`config.mk`:
```
export PLATFORM = asap7
export DESIGN_NAME = branch_resolver
export DESIGN_NICKNAME = d
export VERILOG_FILES = /design/src/rtl/branch_resolver.sv
export SDC_FILE = /design/constraint.sdc
export NUM_CORES = 1
export LEC_CHECK = 0
export ABC_AREA = 1
export BUFFER_PORTS_ARGS = -buffer_cell BUFx3_ASAP7_75t_R
export CORE_UTILIZATION = 57
export CORNER = TC
export CTS_CLUSTER_DIAMETER = 10
export CTS_CLUSTER_SIZE = 40
export DETAILED_ROUTE_END_ITERATION = 16
export PLACE_DENSITY = 0.87
export SYNTH_ARGS = -nofsm -noshare
export SYNTH_HDL_FRONTEND = slang
export SYNTH_SLANG_ARGS = --single-unit
```
`constraint.sdc`:
```
# times in ps, capacitances in fF
create_clock -name clk -period 330 [get_ports clk]
set_clock_uncertainty 15 [all_clocks]
set_input_delay 16.5 -clock clk [delete_from_list [all_inputs] [get_ports clk]]
set_output_delay 16.5 -clock clk [all_outputs]
set_load 2 [all_outputs]
```
`src/rtl/branch_resolver.sv`:
```
// branch_resolver: execute-stage PC redirect and wrong-path flush sequencer (optional BRANCH_STATS_EN outcome counters)
module branch_resolver #(
  parameter int PC_WIDTH = 32,
  parameter int FLUSH_CYCLES = 2
`ifdef BRANCH_STATS_EN
  , parameter int CNT_WIDTH = 16
`endif
) (
  input  logic                clk,
  input  logic                rst,
  input  logic                BranchE,
  input  logic                ValidE,
  input  logic                CondEx,
  input  logic                StallE,
  input  logic                StallF,
  input  logic [PC_WIDTH-1:0] BranchTargetE,
  output logic                PCSrcE,
  output logic [PC_WIDTH-1:0] BranchTargetOut,
  output logic                FlushD,
  output logic                FlushE,
  output logic                Busy
`ifdef BRANCH_STATS_EN
  , output logic [CNT_WIDTH-1:0] TakenCount,
  output logic [CNT_WIDTH-1:0] NotTakenCount
`endif
);
  typedef enum logic [1:0] {IDLE, REDIRECT, FLUSH} state_t;
  state_t state_q, state_d;
  logic [3:0] cnt_q, cnt_d;
  logic qual, take;
  assign qual = BranchE & ValidE & ~StallE & (state_q == IDLE);
  assign take = qual & CondEx;
  // next state: redirect holds while fetch stalls, then count down the bubble cycles
  always_comb begin
    state_d = state_q;
    cnt_d = cnt_q;
    case (state_q)
      IDLE: state_d = take ? REDIRECT : IDLE;
      REDIRECT: begin
        state_d = StallF ? REDIRECT : (FLUSH_CYCLES == 1 ? IDLE : FLUSH);
        cnt_d = StallF ? cnt_q : 4'(FLUSH_CYCLES - 1);
      end
      FLUSH: begin
        state_d = cnt_q <= 4'd1 ? IDLE : FLUSH;
        cnt_d = cnt_q - 4'd1;
      end
      default: state_d = IDLE;
    endcase
  end
  // state, captured target and outputs registered from the next state
  always_ff @(posedge clk) begin
    if (rst) begin
      state_q <= IDLE;
      cnt_q <= '0;
      BranchTargetOut <= '0;
      PCSrcE <= 1'b0;
      FlushD <= 1'b0;
      FlushE <= 1'b0;
      Busy <= 1'b0;
    end else begin
      state_q <= state_d;
      cnt_q <= cnt_d;
      if (take) BranchTargetOut <= BranchTargetE;
      PCSrcE <= state_d == REDIRECT;
      FlushD <= state_d != IDLE;
      FlushE <= state_d != IDLE;
      Busy <= state_d != IDLE;
    end
  end
`ifdef BRANCH_STATS_EN
  // saturating counts of branch outcomes decided in IDLE
  always_ff @(posedge clk) begin
    if (rst) begin
      TakenCount <= '0;
      NotTakenCount <= '0;
    end else begin
      if (take && !(&TakenCount)) TakenCount <= TakenCount + CNT_WIDTH'(1);
      if (qual && !CondEx && !(&NotTakenCount)) NotTakenCount <= NotTakenCount + CNT_WIDTH'(1);
    end
  end
`else
  // outcome counters are not built
`endif
endmodule

```
`asap7_excerpts/config.mk`:
```
# Excerpt of asap7/config.mk
# The design's config.mk overrides what is set with ?=.
export DONT_USE_CELLS          = *x1p*_ASAP7* *xp*_ASAP7*
export DONT_USE_CELLS          += SDF* ICG*
export IO_PLACER_H             ?= M4
export IO_PLACER_V             ?= M5
export MIN_ROUTING_LAYER       ?= M2
export MIN_CLK_ROUTING_LAYER   ?= M4
export MAX_ROUTING_LAYER       ?= M7
```
`asap7_excerpts/tech.lef`:
```
# Excerpt of asap7/lef/asap7_tech_1x_201209.lef
LAYER M1
  TYPE ROUTING ;
  DIRECTION VERTICAL ;
  PITCH 0.036 ;
  WIDTH 0.018 ;
END M1
LAYER M2
  TYPE ROUTING ;
  DIRECTION HORIZONTAL ;
  WIDTH 0.018 ;
  PITCH 0.045 0.036 ;
END M2
LAYER M3
  TYPE ROUTING ;
  DIRECTION VERTICAL ;
  PITCH 0.036 ;
  WIDTH 0.018 ;
END M3
LAYER M4
  TYPE ROUTING ;
  DIRECTION HORIZONTAL ;
  PITCH 0.048 ;
  WIDTH 0.024 ;
END M4
LAYER M5
  TYPE ROUTING ;
  DIRECTION VERTICAL ;
  PITCH 0.048 ;
  WIDTH 0.024 ;
END M5
LAYER M6
  TYPE ROUTING ;
  DIRECTION HORIZONTAL ;
  PITCH 0.064 ;
  WIDTH 0.032 ;
END M6
LAYER M7
  TYPE ROUTING ;
  DIRECTION VERTICAL ;
  PITCH 0.064 ;
  WIDTH 0.032 ;
  TYPE ROUTING ;
  DIRECTION VERTICAL ;
END M7
# Excerpt of asap7/lef/asap7sc7p5t_28_R_1x_220121a.lef
SITE asap7sc7p5t
  CLASS CORE ;
  SIZE 0.054 BY 0.270 ;
END asap7sc7p5t
```
`asap7_excerpts/setRC.tcl`:
```
# Excerpt of asap7/setRC.tcl
# kohm/um and fF/um, for estimates until the routed wires are extracted.
set_layer_rc -layer M2 -resistance 4.62311E-02 -capacitance 1.84542E-01
set_layer_rc -layer M3 -resistance 3.63251E-02 -capacitance 1.53955E-01
set_layer_rc -layer M4 -resistance 2.03083E-02 -capacitance 1.89434E-01
set_layer_rc -layer M5 -resistance 1.93005E-02 -capacitance 1.71593E-01
set_layer_rc -layer M6 -resistance 1.18619E-02 -capacitance 1.76146E-01
set_layer_rc -layer M7 -resistance 1.25311E-02 -capacitance 1.47030E-01
set_wire_rc -signal -resistance 3.23151E-02 -capacitance 1.73323E-01
set_wire_rc -clock -resistance 5.13971E-02 -capacitance 1.44549E-01
```
`asap7_excerpts/cells.lib`:
```
/* Excerpt of the cell library that the flow read, with its values unchanged. It holds, for a
   selection of cell families, the type with the most total area after synthesis of the first run.
   It also covers part of the worst setup path after synthesis of the first run. Some of that path's
   arcs have their delay table, with only the index points near the path's slews and loads. All
   files have the units and conditions of the first. Everything else is left out. */
/* asap7/lib/NLDM/asap7sc7p5t_AO_RVT_TT_nldm_211120.lib.gz */
library (asap7sc7p5t_AO_RVT_TT_nldm_211120) {
  delay_model : table_lookup;
  capacitive_load_unit (1,ff);
  leakage_power_unit : "1pW";
  time_unit : "1ps";
  voltage_unit : "1V";
  input_threshold_pct_fall : 50;
  input_threshold_pct_rise : 50;
  nom_temperature : 25;
  nom_voltage : 0.7;
  output_threshold_pct_fall : 50;
  output_threshold_pct_rise : 50;
  slew_lower_threshold_pct_fall : 10;
  slew_lower_threshold_pct_rise : 10;
  slew_upper_threshold_pct_fall : 90;
  slew_upper_threshold_pct_rise : 90;
  operating_conditions (PVT_0P7V_25C) {
    process : 1;
    temperature : 25;
    voltage : 0.7;
  }
  lu_table_template (delay_template_7x7_x1) {
    variable_1 : input_net_transition;
    variable_2 : total_output_net_capacitance;
  }
  cell (AOI21x1_ASAP7_75t_R) {
    area : 0.11664;
    leakage_power () {
      value : 126.959;
    }
    pin (Y) {
      direction : output;
      function : "(!A1 * !B) + (!A2 * !B)";
      timing () {
        related_pin : "A2";
        timing_sense : negative_unate;
        timing_type : combinational;
        cell_rise (delay_template_7x7_x1) {
          index_1 ("10, 20");
          index_2 ("0.36, 0.72");
          values ( \
            "10.205, 11.6247", \
            "12.4691, 14.1163" \
          );
        }
      }
    }
    pin (A1) {
      direction : input;
      capacitance : 1.11252;
    }
    pin (A2) {
      direction : input;
      capacitance : 0.963289;
    }
    pin (B) {
      direction : input;
      capacitance : 1.13437;
    }
  }
}
/* asap7/lib/NLDM/asap7sc7p5t_INVBUF_RVT_TT_nldm_220122.lib.gz */
library (asap7sc7p5t_INVBUF_RVT_TT_nldm_211120) {
  lu_table_template (delay_template_7x7_x1) {
    variable_1 : input_net_transition;
    variable_2 : total_output_net_capacitance;
  }
  cell (BUFx12f_ASAP7_75t_R) {
    area : 0.26244;
    pin (Y) {
      direction : output;
      function : "A";
      timing () {
        related_pin : "A";
        timing_sense : positive_unate;
        timing_type : combinational;
        cell_rise (delay_template_7x7_x1) {
          index_1 ("20, 40");
          index_2 ("5.76, 11.52");
          values ( \
            "20.194, 22.7676", \
            "25.062, 27.7024" \
          );
        }
      }
    }
    pin (A) {
      direction : input;
      capacitance : 2.34288;
    }
  }
}
/* asap7/lib/NLDM/asap7sc7p5t_OA_RVT_TT_nldm_211120.lib.gz */
library (asap7sc7p5t_OA_RVT_TT_nldm_211120) {
  lu_table_template (delay_template_7x7_x1) {
    variable_1 : input_net_transition;
    variable_2 : total_output_net_capacitance;
  }
  cell (OAI21x1_ASAP7_75t_R) {
    area : 0.11664;
    leakage_power () {
      value : 140.085;
    }
    pin (Y) {
      direction : output;
      function : "(!A1 * !A2) + (!B)";
      timing () {
        related_pin : "A2";
        timing_sense : negative_unate;
        timing_type : combinational;
        cell_fall (delay_template_7x7_x1) {
          index_1 ("5, 10, 20");
          index_2 ("0.72, 1.44");
          values ( \
            "7.93771, 10.0274", \
            "9.15038, 11.2579", \
            "11.1191, 13.4981" \
          );
        }
      }
    }
    pin (A1) {
      direction : input;
      capacitance : 1.1124;
    }
    pin (A2) {
      direction : input;
      capacitance : 0.952497;
    }
    pin (B) {
      direction : input;
      capacitance : 1.25069;
    }
  }
}
/* asap7/lib/NLDM/asap7sc7p5t_SEQ_RVT_TT_nldm_220123.lib */
library (asap7sc7p5t_SEQ_RVT_TT_nldm_220123) {
  lu_table_template (delay_template_7x7) {
    variable_1 : input_net_transition;
    variable_2 : total_output_net_capacitance;
  }
  cell (DFFHQNx1_ASAP7_75t_R) {
    area : 0.2916;
    leakage_power () {
      value : 229.737;
    }
    pin (QN) {
      direction : output;
      function : "IQN";
      timing () {
        related_pin : "CLK";
        timing_sense : non_unate;
        timing_type : rising_edge;
        cell_fall (delay_template_7x7) {
          index_1 ("5, 10, 20");
          index_2 ("1.44, 2.88, 5.76");
          values ( \
            "50.6291, 58.9449, 71.3712", \
            "52.3665, 60.6831, 73.1098", \
            "55.6394, 63.9543, 76.3841" \
          );
        }
      }
    }
    pin (CLK) {
      direction : input;
      capacitance : 0.474736;
    }
    pin (D) {
      direction : input;
      capacitance : 0.558822;
    }
    ff (IQN,IQNN) {
      clocked_on : "CLK";
      next_state : "!D";
    }
  }
}
/* asap7/lib/NLDM/asap7sc7p5t_SIMPLE_RVT_TT_nldm_211120.lib.gz */
library (asap7sc7p5t_SIMPLE_RVT_TT_nldm_211120) {
  lu_table_template (delay_template_7x7_x1) {
    variable_1 : input_net_transition;
    variable_2 : total_output_net_capacitance;
  }
  cell (NAND2x2_ASAP7_75t_R) {
    area : 0.1458;
    pin (Y) {
      direction : output;
      function : "(!A) + (!B)";
      timing () {
        related_pin : "A";
        timing_sense : negative_unate;
        timing_type : combinational;
        cell_rise (delay_template_7x7_x1) {
          index_1 ("20, 40, 80, 160");
          index_2 ("1.44, 2.88");
          values ( \
            "15.6461, 18.69", \
            "21.1904, 25.2834", \
            "28.903, 34.6813", \
            "40.2223, 47.9293" \
          );
        }
      }
    }
    pin (A) {
      direction : input;
      capacitance : 1.92205;
    }
    pin (B) {
      direction : input;
      capacitance : 2.03952;
    }
  }
  cell (NAND3x1_ASAP7_75t_R) {
    area : 0.16038;
    leakage_power () {
      value : 116.986;
    }
    pin (Y) {
      direction : output;
      function : "(!A) + (!B) + (!C)";
    }
    pin (A) {
      direction : input;
      capacitance : 1.29358;
    }
    pin (B) {
      direction : input;
      capacitance : 1.26033;
    }
    pin (C) {
      direction : input;
      capacitance : 1.208;
    }
  }
  cell (NOR2x2_ASAP7_75t_R) {
    area : 0.1458;
    pin (Y) {
      direction : output;
      function : "(!A * !B)";
      timing () {
        related_pin : "A";
        timing_sense : negative_unate;
        timing_type : combinational;
        cell_fall (delay_template_7x7_x1) {
          index_1 ("20, 40");
          index_2 ("11.52, 23.04");
          values ( \
            "30.7164, 49.3939", \
            "37.7915, 56.8479" \
          );
        }
      }
    }
    pin (A) {
      direction : input;
      capacitance : 1.93079;
    }
    pin (B) {
      direction : input;
      capacitance : 2.05083;
    }
  }
}
```
== The excerpt's cells in the synthesized netlist of the first run ==
{| class="wikitable"
|+ Instances and area
! cell !! number !! total area (µm²)
|-
| DFFHQNx1 || 39 || 11.372
|-
| NAND3x1 || 32 || 5.132
|-
| AOI21x1 || 42 || 4.899
|-
| OAI21x1 || 34 || 3.966
|-
| BUFx12f || 3 || 0.787
|-
| NOR2x2 || 2 || 0.292
|-
| NAND2x2 || 1 || 0.146
|-
| other types (14) || 77 || 5.409
|-
| total || 230 || 32.003
|}

== Cell delays on the worst setup path before layout of the first run ==
Ideal clock, no wire load.

* Path type: register to register
* Clock arrival at the launching flip-flop: 0.0 ps

{| class="wikitable"
|+ Arc by arc
! cell !! arc !! edges !! slew at the input (ps) !! load (fF) !! cell delay (ps) !! output arrival (ps)
|-
| DFFHQNx1 || CLK -> QN || rise -> fall || 0.0 || 5.33 || 67.8 || 67.8
|-
| NAND2x2 || A -> Y || fall -> rise || 50.4 || 1.86 || 24.5 || 92.3
|-
| NOR2x2 || A -> Y || rise -> fall || 24.8 || 11.77 || 32.8 || 125.1
|-
| INVx8 || A -> Y || fall -> rise || 46.5 || 8.93 || 19.1 || 144.3
|-
| BUFx12f || A -> Y || rise -> rise || 22.1 || 9.52 || 22.4 || 166.7
|-
| OAI21x1 || A2 -> Y || rise -> fall || 12.6 || 0.96 || 10.4 || 177.1
|-
| AOI21x1 || A2 -> Y || fall -> rise || 16.9 || 0.56 || 12.6 || 189.7
|}

* Arrival time: 189.7 ps
* Data required time: 293.3 ps
* Path slack: 103.6 ps

==> reports/metrics.cfg, run 1 <==
[drt]
routed_wl_um = 639
wl_m2_um = 197
drt_pass1_iterations = 3
via_count = 2430
highest_layer = M5
route.m4.wl_um = 77
wl_m3_um = 324
drtIter0Drc = 46
ant_nets = 0
via_per_inst = 5.827
drc = 0
avgRoutedWirePerCell_um = 1.532

[cells_and_area]
fin_nets = 401
final_core_util = 0.8011
drive_gt1_frac = 0.4490
fin_area_um2 = 43.52
synthToLayoutAreaGrowth_pct = 35.99
instances_no_fill = 417
antenna_cells = 0
fill_cells = 249

[place]
gp_congestion = 0.5165
placed_area_um2 = 38.04
portBuffers = 74
dp_cells = 343
dp_hpwl_um = 412.3

[yosys]
synth_cell_types = 21
synth_top_area_cell = DFFHQNx1
yosys_warnings = 1
synthCells = 230
avgSynthCellArea_um2 = 0.1391
ys.flop_type = DFFHQNx1
yosysMostFrequentCell = AOI21x1
synthTopCellsByCount = AOI21x1 (42), DFFHQNx1 (39), INVx1 (39)
yosys-top-cells-area = DFFHQNx1 (36%), NAND3x1 (16%), AOI21x1 (15%)
synth_nets = 269
synth_top_area_frac = 0.3554
yosysSeqAreaShare = 0.3554
synth_area_um2 = 32.00
ys_async_sr_fraction = 0
synth-seq-cells = 39

[worst_setup_path]
crit_required_ps = 364
r2r_start = state_q[1]$_SDFF_PP0_
rr_worst_depth = 5
worstSetupPathType = flop to flop
r2r-end = BranchTargetOut[17]$_SDFFE_PP0P_
crit_fanout = 18
crit_path_end_kind = flop
crit_path_start_kind = flop
arrival_ps = 286
rrSetupSlack_ps = 78

[power]
powerDensity_nw_per_um2 = 6452
peakVddDrop_uv = 1960
p_total_mw = 0.2808
p_leak_nw = 41.05

[clock_network]
cts.path.max_buffers = 2
cts.reportedPaths.clkPinSlew_ps = 37
cts_setup_buffers = 0
cts-root-buf = BUFx2
cts_max_level = 2
cts_tree = built
numCtsBuffers = 5
worstSkewPairLatency_ps = 52
cts_hold_repair.buffers = 66
clock_sinks = 39
cts_resized = 0

[timing]
slew_violations = 0
worst_pin_slew_ps = 175.8
setup_viol = 0
setup_tns_ps = 0
slew_headroom = 0.4506
period_minus_slack_ps = 252.1
rsz0062_at_grt = false
clock.fmax_mhz = 3966
finalHoldViolCount = 0
finalCritPeriodShare = 0.7640

[job]
drv_cap = 0

[worst_hold_path]
hold_path.class = input port to flop
hp-start = BranchTargetE[16]
hold_path_end = BranchTargetOut[16]$_SDFFE_PP0P_
hold_path_depth = 5

[grt]
grt_max_degree = 40
grt_pass1_wl_mm = 1.014
grt_usage = 0.08946
grt_pass1_vias = 2448
grt-ovfl-total = 0

[floorplan]
core_area_um2 = 54.33
start_util = 0.5891
dieArea_um2 = 90.12
io_pins = 75
die_h_um = 9.493
rows = 27
floorplan.die.width_um = 9.493

[status]
outcome = finished, final reports clean

==> worst max-delay path: stages (launching register included) <==
cell and delay, ps:
DFFHQNx1 80, NAND2x2 25, NOR2x2 23, BUFx3 49
NAND3x1 30, AOI21x1 17
==> worst max-delay path by stage <==
| stage | endpoint | depth (start not counted) | start | slack (ps) |
|---|---|---|---|---|
| floorplan | BranchTargetOut[2]$_SDFFE_PP0P_ | 6 | state_q[1]$_SDFF_PP0_ | 104 |
| global placement | state_q[0]$_SDFF_PP0_ | 4 | state_q[0]$_SDFF_PP0_ | 88 |
| detailed placement | state_q[0]$_SDFF_PP0_ | 4 | state_q[0]$_SDFF_PP0_ | 86 |
| CTS | BranchTargetOut[17]$_SDFFE_PP0P_ | 5 | state_q[1]$_SDFF_PP0_ | 81 |
| global route | BranchTargetOut[17]$_SDFFE_PP0P_ | 5 | state_q[1]$_SDFF_PP0_ | 73 |
| finish | BranchTargetOut[17]$_SDFFE_PP0P_ | 5 | state_q[1]$_SDFF_PP0_ | 78 |
==> power breakdown <==
group	internal [mW]	switching, mW
Combinational	0.0283	0.0332
Sequential	0.143	0.00110
Clock	0.0294	0.0461
Total	0.200	0.0804
==> cells in the final DEF, fill, tap and decap left out, drive strengths merged <==
| cell | netlist | layout |
|---|---|---|
| BUF | 20 | 153 |
| INV | 42 | 42 |
| DFFHQN | 39 | 39 |
| NAND2 | 8 | 8 |
| OAI21 | 34 | 34 |
| NOR2 | 5 | 5 |
| AND3 | 2 | 2 |
| XOR2 | 1 | 1 |
| OR3 | 1 | 1 |
| NAND3 | 32 | 32 |
| NOR3 | 1 | 1 |
| AOI21 | 42 | 42 |
| AND2 | 3 | 3 |
==> layer usage <==
layer | global-route usage | up-vias
M7 | 0 | -
M6 | 0 | 0
M5 | 0.04702 | 0
M4 | 0.04869 | 44
M3 | 0.1884 | 136
M2 | 0.1527 | 1247
M1 | - | 1003
==> stage by stage <==
step / setup slack (ps) / hold WS [ps]
3_5_place_dp: 85.99 / 31.51
4_1_cts: 80.69 / 1.467
2_1_floorplan: 103.6 / 13.57
5_1_grt: 73.26 / 0.4426
3_3_place_gp: 88.22 / 30.97
6_report: 77.86 / 2.009
==> area by class of cell <==
cell class,count,area (um^2),area share
Sequential cell,39,11.37,0.2613
Tap cell,54,1.575,0.03618
Multi-Input combinational cell,129,16.15,0.3712
Clock buffer,8,0.6707,0.01541
Inverter,42,1.968,0.04523
Timing Repair Buffer,145,11.78,0.2707
==> logic make-up (layout without fill, tap and decap cells) <==
| logic type | after synthesis | after routing | synth area share |
|---|---|---|---|
| buf+inv | 62 | 195 | 0.1399 |
| xor+xnor | 1 | 1 | 0.005011 |
| compound gates | 76 | 76 | 0.2770 |
| flops | 39 | 39 | 0.3554 |
| simple gates | 52 | 52 | 0.2228 |
==> state kept, by name, indices dropped and copies added, names as in the netlist <==
register,flops
BranchTargetOut,32
Busy,1
state_q,2
cnt_q,4
Note: power is estimated with default switching activity, not from simulation.
==> inputs of run 2 (changes only) <==
--- a/config.mk
+++ b/config.mk
@@ -7,12 +7,12 @@
 export LEC_CHECK = 0
 export ABC_AREA = 1
 export BUFFER_PORTS_ARGS = -buffer_cell BUFx3_ASAP7_75t_R
-export CORE_UTILIZATION = 57
+export CORE_UTILIZATION = 48
 export CORNER = TC
 export CTS_CLUSTER_DIAMETER = 10
 export CTS_CLUSTER_SIZE = 40
 export DETAILED_ROUTE_END_ITERATION = 16
-export PLACE_DENSITY = 0.87
+export PLACE_DENSITY = 0.78
 export SYNTH_ARGS = -nofsm -noshare
 export SYNTH_HDL_FRONTEND = slang
 export SYNTH_SLANG_ARGS = --single-unit
==> constraint.sdc (replaced) <==
# times in ps, capacitances in fF
create_clock -name clk -period 209 [get_ports clk]
set_clock_uncertainty 15 [all_clocks]
set_input_delay 10.45 -clock clk [delete_from_list [all_inputs] [get_ports clk]]
set_output_delay 10.45 -clock clk [all_outputs]
set_load 2 [all_outputs]
==> reports/metrics.cfg, run 2 (same netlist as run 1, synthesis figures left out) <==
[place]
gp_congestion = 0.5164  ; about the same
dp_cells = 354  ; +3.2%
preCtsSetupSlack_ps = -0.09874  ; -86.08 ps
dp_hpwl_um = 427.7  ; +3.7%
placed_area_um2 = 39.07  ; +2.7%
portBuffers = 74  ; unchanged

[clock_network]
cts.path.max_buffers = 2  ; unchanged
numCtsBuffers = 5  ; unchanged
cts_tree = built
worstSkewPairLatency_ps = 53  ; about the same
cts.reportedPaths.clkPinSlew_ps = 38  ; about the same
cts-root-buf = BUFx2
clock_sinks = 39  ; unchanged
cts_max_level = 2  ; unchanged

[cells_and_area]
largest_register_ffs = 32  ; unchanged
drive_gt1_frac = 0.5325  ; +0.08349
fin_area_um2 = 49.31  ; +13%
largest_register = BranchTargetOut
final_cell_mix = BUFx2 (110), BUFx3 (79), AOI21x1 (42)
instances_no_fill = 473  ; +13%
largest_registers = BranchTargetOut (32), cnt_q (4), state_q (2)
fill_cells = 298  ; +20%
fin_nets = 453  ; +13%
antenna_cells = 0  ; unchanged
final_common_cell = BUFx2
synthToLayoutAreaGrowth_pct = 54.08

[grt]
grt_busiest_layer = M3
grt-ovfl-total = 0  ; unchanged
use_m2 = 0.1663  ; +0.01363
use_m4 = 0.03425  ; -0.01444
grt_pass1_vias = 2630  ; +7.4%
grt_max_degree = 34  ; -15%
grt_usage = 0.08461  ; -0.004849
grt_pass1_wl_mm = 1.123  ; +11%
m3_usage = 0.1805  ; -0.007869

[worst_hold_path]
hold_path_end = BranchTargetOut[18]$_SDFFE_PP0P_
hp-start = rst
hold_path_depth = 5  ; unchanged
hold_path.class = input port to flop

[timing]
period_minus_slack_ps = 228.6  ; -23.50 ps
slew_headroom = 0.6447  ; +0.1941
slew_violations = 0  ; unchanged
finalHoldViolCount = 0  ; unchanged
clock.fmax_mhz = 4374  ; +10%
rsz0062_at_grt = true
setup_viol = 34  ; +34
setup_tns_ps = -292.2  ; -292.2 ps
worst_pin_slew_ps = 113.7  ; -62.11 ps
fin_ws_ps = -19.63  ; -97.50 ps
finalCritPeriodShare = 1.094  ; +0.3299

[drt]
drtIter0Drc = 46  ; unchanged
ant_nets = 0  ; unchanged
drt_pass1_iterations = 3  ; unchanged
via_count = 2686  ; +11%
avgRoutedWirePerCell_um = 1.560  ; +1.8%
routed_wl_um = 738  ; +15%
via_per_inst = 5.679  ; -2.6%
drc = 0  ; unchanged

[job]
drv_cap = 0  ; unchanged

[power]
peakVddDrop_uv = 3203  ; +63%
powerDensity_nw_per_um2 = 9715  ; +51%
p_leak_nw = 48.77  ; +19%

[worst_setup_path]
crit_required_ps = 245  ; -119 ps
crit_path_end_kind = flop
crit_family = simple AND/OR/NAND/NOR gates
r2r_start = state_q[0]$_SDFF_PP0_
crit_fanout = 33  ; +15
arrival_ps = 265  ; -21 ps
rrSetupSlack_ps = -20  ; -97 ps
rr_worst_depth = 4  ; -1
crit_chain = AND2x2, BUFx10, NAND3x1, AOI21x1
crit_path_start_kind = flop
cp_num_buf_inv = 1  ; unchanged
slowest_stage = DFFHQNx1
worstSetupPathType = flop to flop
cp_slowest_stage_delay_ps = 63  ; -17 ps
r2r-end = BranchTargetOut[10]$_SDFFE_PP0P_

[floorplan]
die_h_um = 10.17  ; +7.1%
core_area_um2 = 63.42  ; +17%
io_pins = 75  ; unchanged
floorplan.die.width_um = 10.17  ; +7.1%
start_util = 0.5046  ; -0.08451
dieArea_um2 = 103.3  ; +15%
rows = 29  ; +7.4%

[status]
outcome = finished, violations left
failed_checks = setup timing

run 2: cell type report:
class                           count  area [um^2]  share of cell area
Timing Repair inverter              3       0.4374            0.008870
Inverter                           42        1.968             0.03992
Clock buffer                        7       0.6853             0.01390
Sequential cell                    39        11.39              0.2309
Multi-Input combinational cell    129        16.81              0.3409
Clock inverter                      1      0.07290            0.001478
Tap cell                           58        1.691             0.03430
Timing Repair Buffer              194        16.26              0.3297
run 2: power breakdown:
| group | switching (mW) | leakage (nW) | total [mW] | internal, mW |
|---|---|---|---|---|
| logic | 0.0614 | 39.3 | 0.122 | 0.0606 |
| clock network | 0.0750 | 0.861 | 0.130 | 0.0550 |
| registers | 0.00157 | 8.63 | 0.227 | 0.225 |
run 2: stage by stage:
| stage | util | power, mW | hold WS, ps |
|---|---|---|---|
| 3_5_place_dp | 0.6161 | 0.3174 | 24.36 |
| 5_1_grt | 0.7775 | 0.4918 | 7.458 |
| 6_report | 0.7775 | 0.4790 | 8.669 |
| 4_1_cts | 0.7354 | 0.4686 | -36.15 |
| 2_1_floorplan | - | 0.2917 | 7.044 |
| 3_3_place_gp | 0.6161 | 0.3173 | 23.85 |
run 2: worst min-delay path: stages:
cell and delay, ps:
BUFx2 13, BUFx2 16, BUFx3 19, BUFx6f 26
AOI21x1 11
run 2: worst max-delay path by stage:
| stage | start | end | slack, ps | cells after the start |
|---|---|---|---|---|
| 4_1_cts | state_q[1]$_SDFF_PP0_ | BranchTargetOut[17]$_SDFFE_PP0P_ | -0.9 | 5 |
| 5_1_grt | state_q[1]$_SDFF_PP0_ | BranchTargetOut[2]$_SDFFE_PP0P_ | -12 | 6 |
| 3_3_place_gp | state_q[0]$_SDFF_PP0_ | Busy$_SDFF_PP0_ | 2 | 4 |
| 2_1_floorplan | state_q[1]$_SDFF_PP0_ | BranchTargetOut[2]$_SDFFE_PP0P_ | -12 | 6 |
| 6_report | state_q[0]$_SDFF_PP0_ | BranchTargetOut[10]$_SDFFE_PP0P_ | -20 | 4 |
| 3_5_place_dp | state_q[0]$_SDFF_PP0_ | Busy$_SDFF_PP0_ | -0.1 | 4 |
run 2: metal layers:
layer	vias to the layer above	part of all wire	wire length (um)
M5	0	0.037	27
M2	1419	0.36	264
M7	-	0	0
M6	0	0	0
M1	1102	-	-
M4	32	0.089	66
M3	133	0.51	380
run 2: repair_timing:
action                                  in CTS  in global routing
gates cloned                                 0                  3
hold buffers                                93                 12
gates resized for setup                      1                 24
pin swaps                                    0                 28
endpoints found under the hold margin       39                 25
endpoints found under the setup margin       5                 38
setup buffers                                0                  3
==> inputs of run 3 (changes only) <==
--- a/config.mk
+++ b/config.mk
@@ -7,12 +7,12 @@
 export LEC_CHECK = 0
 export ABC_AREA = 1
 export BUFFER_PORTS_ARGS = -buffer_cell BUFx3_ASAP7_75t_R
-export CORE_UTILIZATION = 48
+export CORE_UTILIZATION = 57
 export CORNER = TC
 export CTS_CLUSTER_DIAMETER = 10
 export CTS_CLUSTER_SIZE = 40
 export DETAILED_ROUTE_END_ITERATION = 16
-export PLACE_DENSITY = 0.78
+export PLACE_DENSITY = 0.87
 export SYNTH_ARGS = -nofsm -noshare
 export SYNTH_HDL_FRONTEND = slang
 export SYNTH_SLANG_ARGS = --single-unit
==> constraint.sdc (replaced) <==
# times in ps, capacitances in fF
create_clock -name clk -period 280 [get_ports clk]
set_clock_uncertainty 15 [all_clocks]
set_input_delay 14 -clock clk [delete_from_list [all_inputs] [get_ports clk]]
set_output_delay 14 -clock clk [all_outputs]
set_load 2 [all_outputs]
==> reports/metrics.cfg, run 3 (same netlist as run 1, synthesis figures left out) <==
[worst_setup_path]
crit_required_ps = 321  ; +75 ps
crit_path_end_kind = flop
crit_family = buffers and inverters
arrival_ps = 306  ; +41 ps
crit_fanout = 12  ; -64%
cp_num_buf_inv = 3  ; +2
worstSetupPathType = flop to flop
slowest_stage = DFFHQNx1
cpMostUsedCell = BUFx2
crit_path_start_kind = flop
cp_slowest_stage_delay_ps = 67  ; +5 ps
crit_chain = NAND2x2, NOR2x2, BUFx6f, NAND3x1, BUFx2, AOI21x1, BUFx2

[worst_hold_path]
hold_path.class = input port to flop

[place]
gp_congestion = 0.5216  ; +1.0%
preCtsSetupSlack_ps = 53.90  ; +54.00 ps
portBuffers = 74  ; unchanged
dp_hpwl_um = 420.7  ; -1.6%
dp_cells = 345  ; -2.5%

[timing]
finalHoldViolCount = 1  ; +1
whs_ps = -0.02721  ; -8.696 ps
rsz0062_at_grt = false
fin_ws_ps = 14.63  ; +34.26 ps
worst_pin_slew_ps = 181.9  ; +68.20 ps
setup_viol = 0  ; -100%
slew_violations = 0  ; unchanged
clock.fmax_mhz = 3768  ; -14%
period_minus_slack_ps = 265.4  ; +36.74 ps
setup_tns_ps = 0  ; +292.2 ps
slew_headroom = 0.4316  ; -0.2131
finalCritPeriodShare = 0.9478  ; -0.1462

[cells_and_area]
antenna_cells = 0  ; unchanged
final_common_cell = BUFx2
fill_cells = 226  ; -24%
drive_gt1_frac = 0.4987  ; -0.03378
largest_registers = BranchTargetOut (32), cnt_q (4), state_q (2)
largest_register = BranchTargetOut
final_cell_mix = BUFx2 (105), BUFx3 (79), AOI21x1 (42)
synthToLayoutAreaGrowth_pct = 44.74
instances_no_fill = 453  ; -4.2%
final_core_util = 0.8527  ; +0.07519
largest_register_ffs = 32  ; unchanged
fin_nets = 437  ; -3.5%

[grt]
grt-ovfl-total = 0  ; unchanged
grt_pass1_vias = 2676  ; +1.7%
grt_max_degree = 40  ; +18%
grt_pass1_wl_mm = 1.168  ; +4.0%
grt_usage = 0.1034  ; +0.01883

[status]
outcome = finished, violations left
failed_checks = hold timing

[drt]
drtIter0Drc = 42  ; -8.7%
drc = 0  ; unchanged
ant_nets = 0  ; unchanged
drt_pass1_iterations = 4  ; +1
via_count = 2648  ; -1.4%
avgRoutedWirePerCell_um = 1.594  ; +2.2%
routed_wl_um = 722  ; -2.2%
via_per_inst = 5.845  ; +2.9%

[power]
peakVddDrop_uv = 2769  ; -14%
powerDensity_nw_per_um2 = 7431  ; -24%
combinationalPowerShare = 0.223  ; -0.032
sw_frac_of_total = 0.2874  ; -0.0005899
pwr-share-seq = 0.492  ; +0.018
switchingPower_mw = 0.09892  ; -28%
p_int_mw = 0.2452  ; -28%
p_leak_nw = 46.04  ; -5.6%
clock_power_share = 0.285  ; +0.014

[clock_network]
cts-root-buf = BUFx2
cts.reportedPaths.clkPinSlew_ps = 38  ; about the same
worstSkewPairLatency_ps = 54  ; about the same
numCtsBuffers = 5  ; unchanged
cts.path.max_buffers = 2  ; unchanged
cts_max_level = 2  ; unchanged
clock_sinks = 39  ; unchanged
cts_resized = 0  ; -1
cts_tree = built

[job]
drv_cap = 0  ; unchanged

[floorplan]
dieArea_um2 = 90.12  ; -13%
rows = 27  ; -6.9%
start_util = 0.5891  ; +0.08451
io_pins = 75  ; unchanged
die_h_um = 9.493  ; -6.6%
core_area_um2 = 54.33  ; -14%
floorplan.die.width_um = 9.493  ; -6.6%

==> run 3: changes by cell type in the layout (fill, tap and decap cells not counted) <==
cell,delta
DFFHQNx2,-1
BUFx12f,-1
BUFx6f,-5
BUFx2,-5
BUFx10,-2
NAND3x1,+5
NAND3x2,-5
INVx8,-3
DFFHQNx1,+1
==> run 3: layout make-up <==
class | instances | area (um^2) | area share
timing repair buffer | 181 | 14.49 | 0.3129
clock buffer | 7 | 0.6853 | 0.01479
tap | 54 | 1.575 | 0.03399
inverter | 42 | 1.968 | 0.04249
sequential | 39 | 11.37 | 0.2455
multi-input combinational | 129 | 16.15 | 0.3488
clock inverter | 1 | 0.07290 | 0.001574
==> run 3: timing repair <==
action,CTS,global route
hold buffers,98,2
hold endpoints to repair,39,2
setup buffers,0,0
==> run 3: worst paths after layout <==
check	slack, ps	to	from	cells after the start
worst max-delay path	15	BranchTargetOut[22]$_SDFFE_PP0P_	state_q[1]$_SDFF_PP0_	7
worst min-delay path	-0.03	BranchTargetOut[6]$_SDFFE_PP0P_	rst	2
worst max register to register	15	BranchTargetOut[22]$_SDFFE_PP0P_	state_q[1]$_SDFF_PP0_	7
worst min register to register	47	BranchTargetOut[17]$_SDFFE_PP0P_	BranchTargetOut[17]$_SDFFE_PP0P_	3
==> run 3: metal layers <==
layer | routed length [um] | vias up | GRT usage
M1 | - | 1075 | -
M2 | 219 | 1370 | 0.1824
M3 | 387 | 160 | 0.2299
M4 | 76 | 43 | 0.04502
M5 | 38 | 0 | 0.04319
M6 | 0 | 0 | 0
M7 | 0 | - | 0
==> run 3: power by group through the flow <==
stage | sequential (mW) | clock, mW | combinational [mW]
after floorplan | 0.177 | 0 | 0.0406
after global placement | 0.177 | 0 | 0.0570
after detailed placement | 0.177 | 0 | 0.0574
after global routing | 0.170 | 0.103 | 0.0797
final | 0.169 | 0.0980 | 0.0768
after CTS | 0.169 | 0.0973 | 0.0752
==> run 3: worst reg2reg max path, stage by stage (launching register included) <==
cell and delay [ps]:
DFFHQNx1 67, NAND2x2 21, NOR2x2 40, BUFx6f 43, NAND3x1 21, BUFx2 24
AOI21x1 9, BUFx2 26
==> run 3: through the flow <==
stage	hold slack, ps	cell area, um^2	power, mW
2_1_floorplan	11.07	32.00	0.2176
3_3_place_gp	28.19	38.27	0.2340
3_5_place_dp	28.74	38.27	0.2344
4_1_cts	0.1664	46.17	0.3419
5_1_grt	1.320	46.32	0.3518
6_report	-0.02721	46.32	0.3442
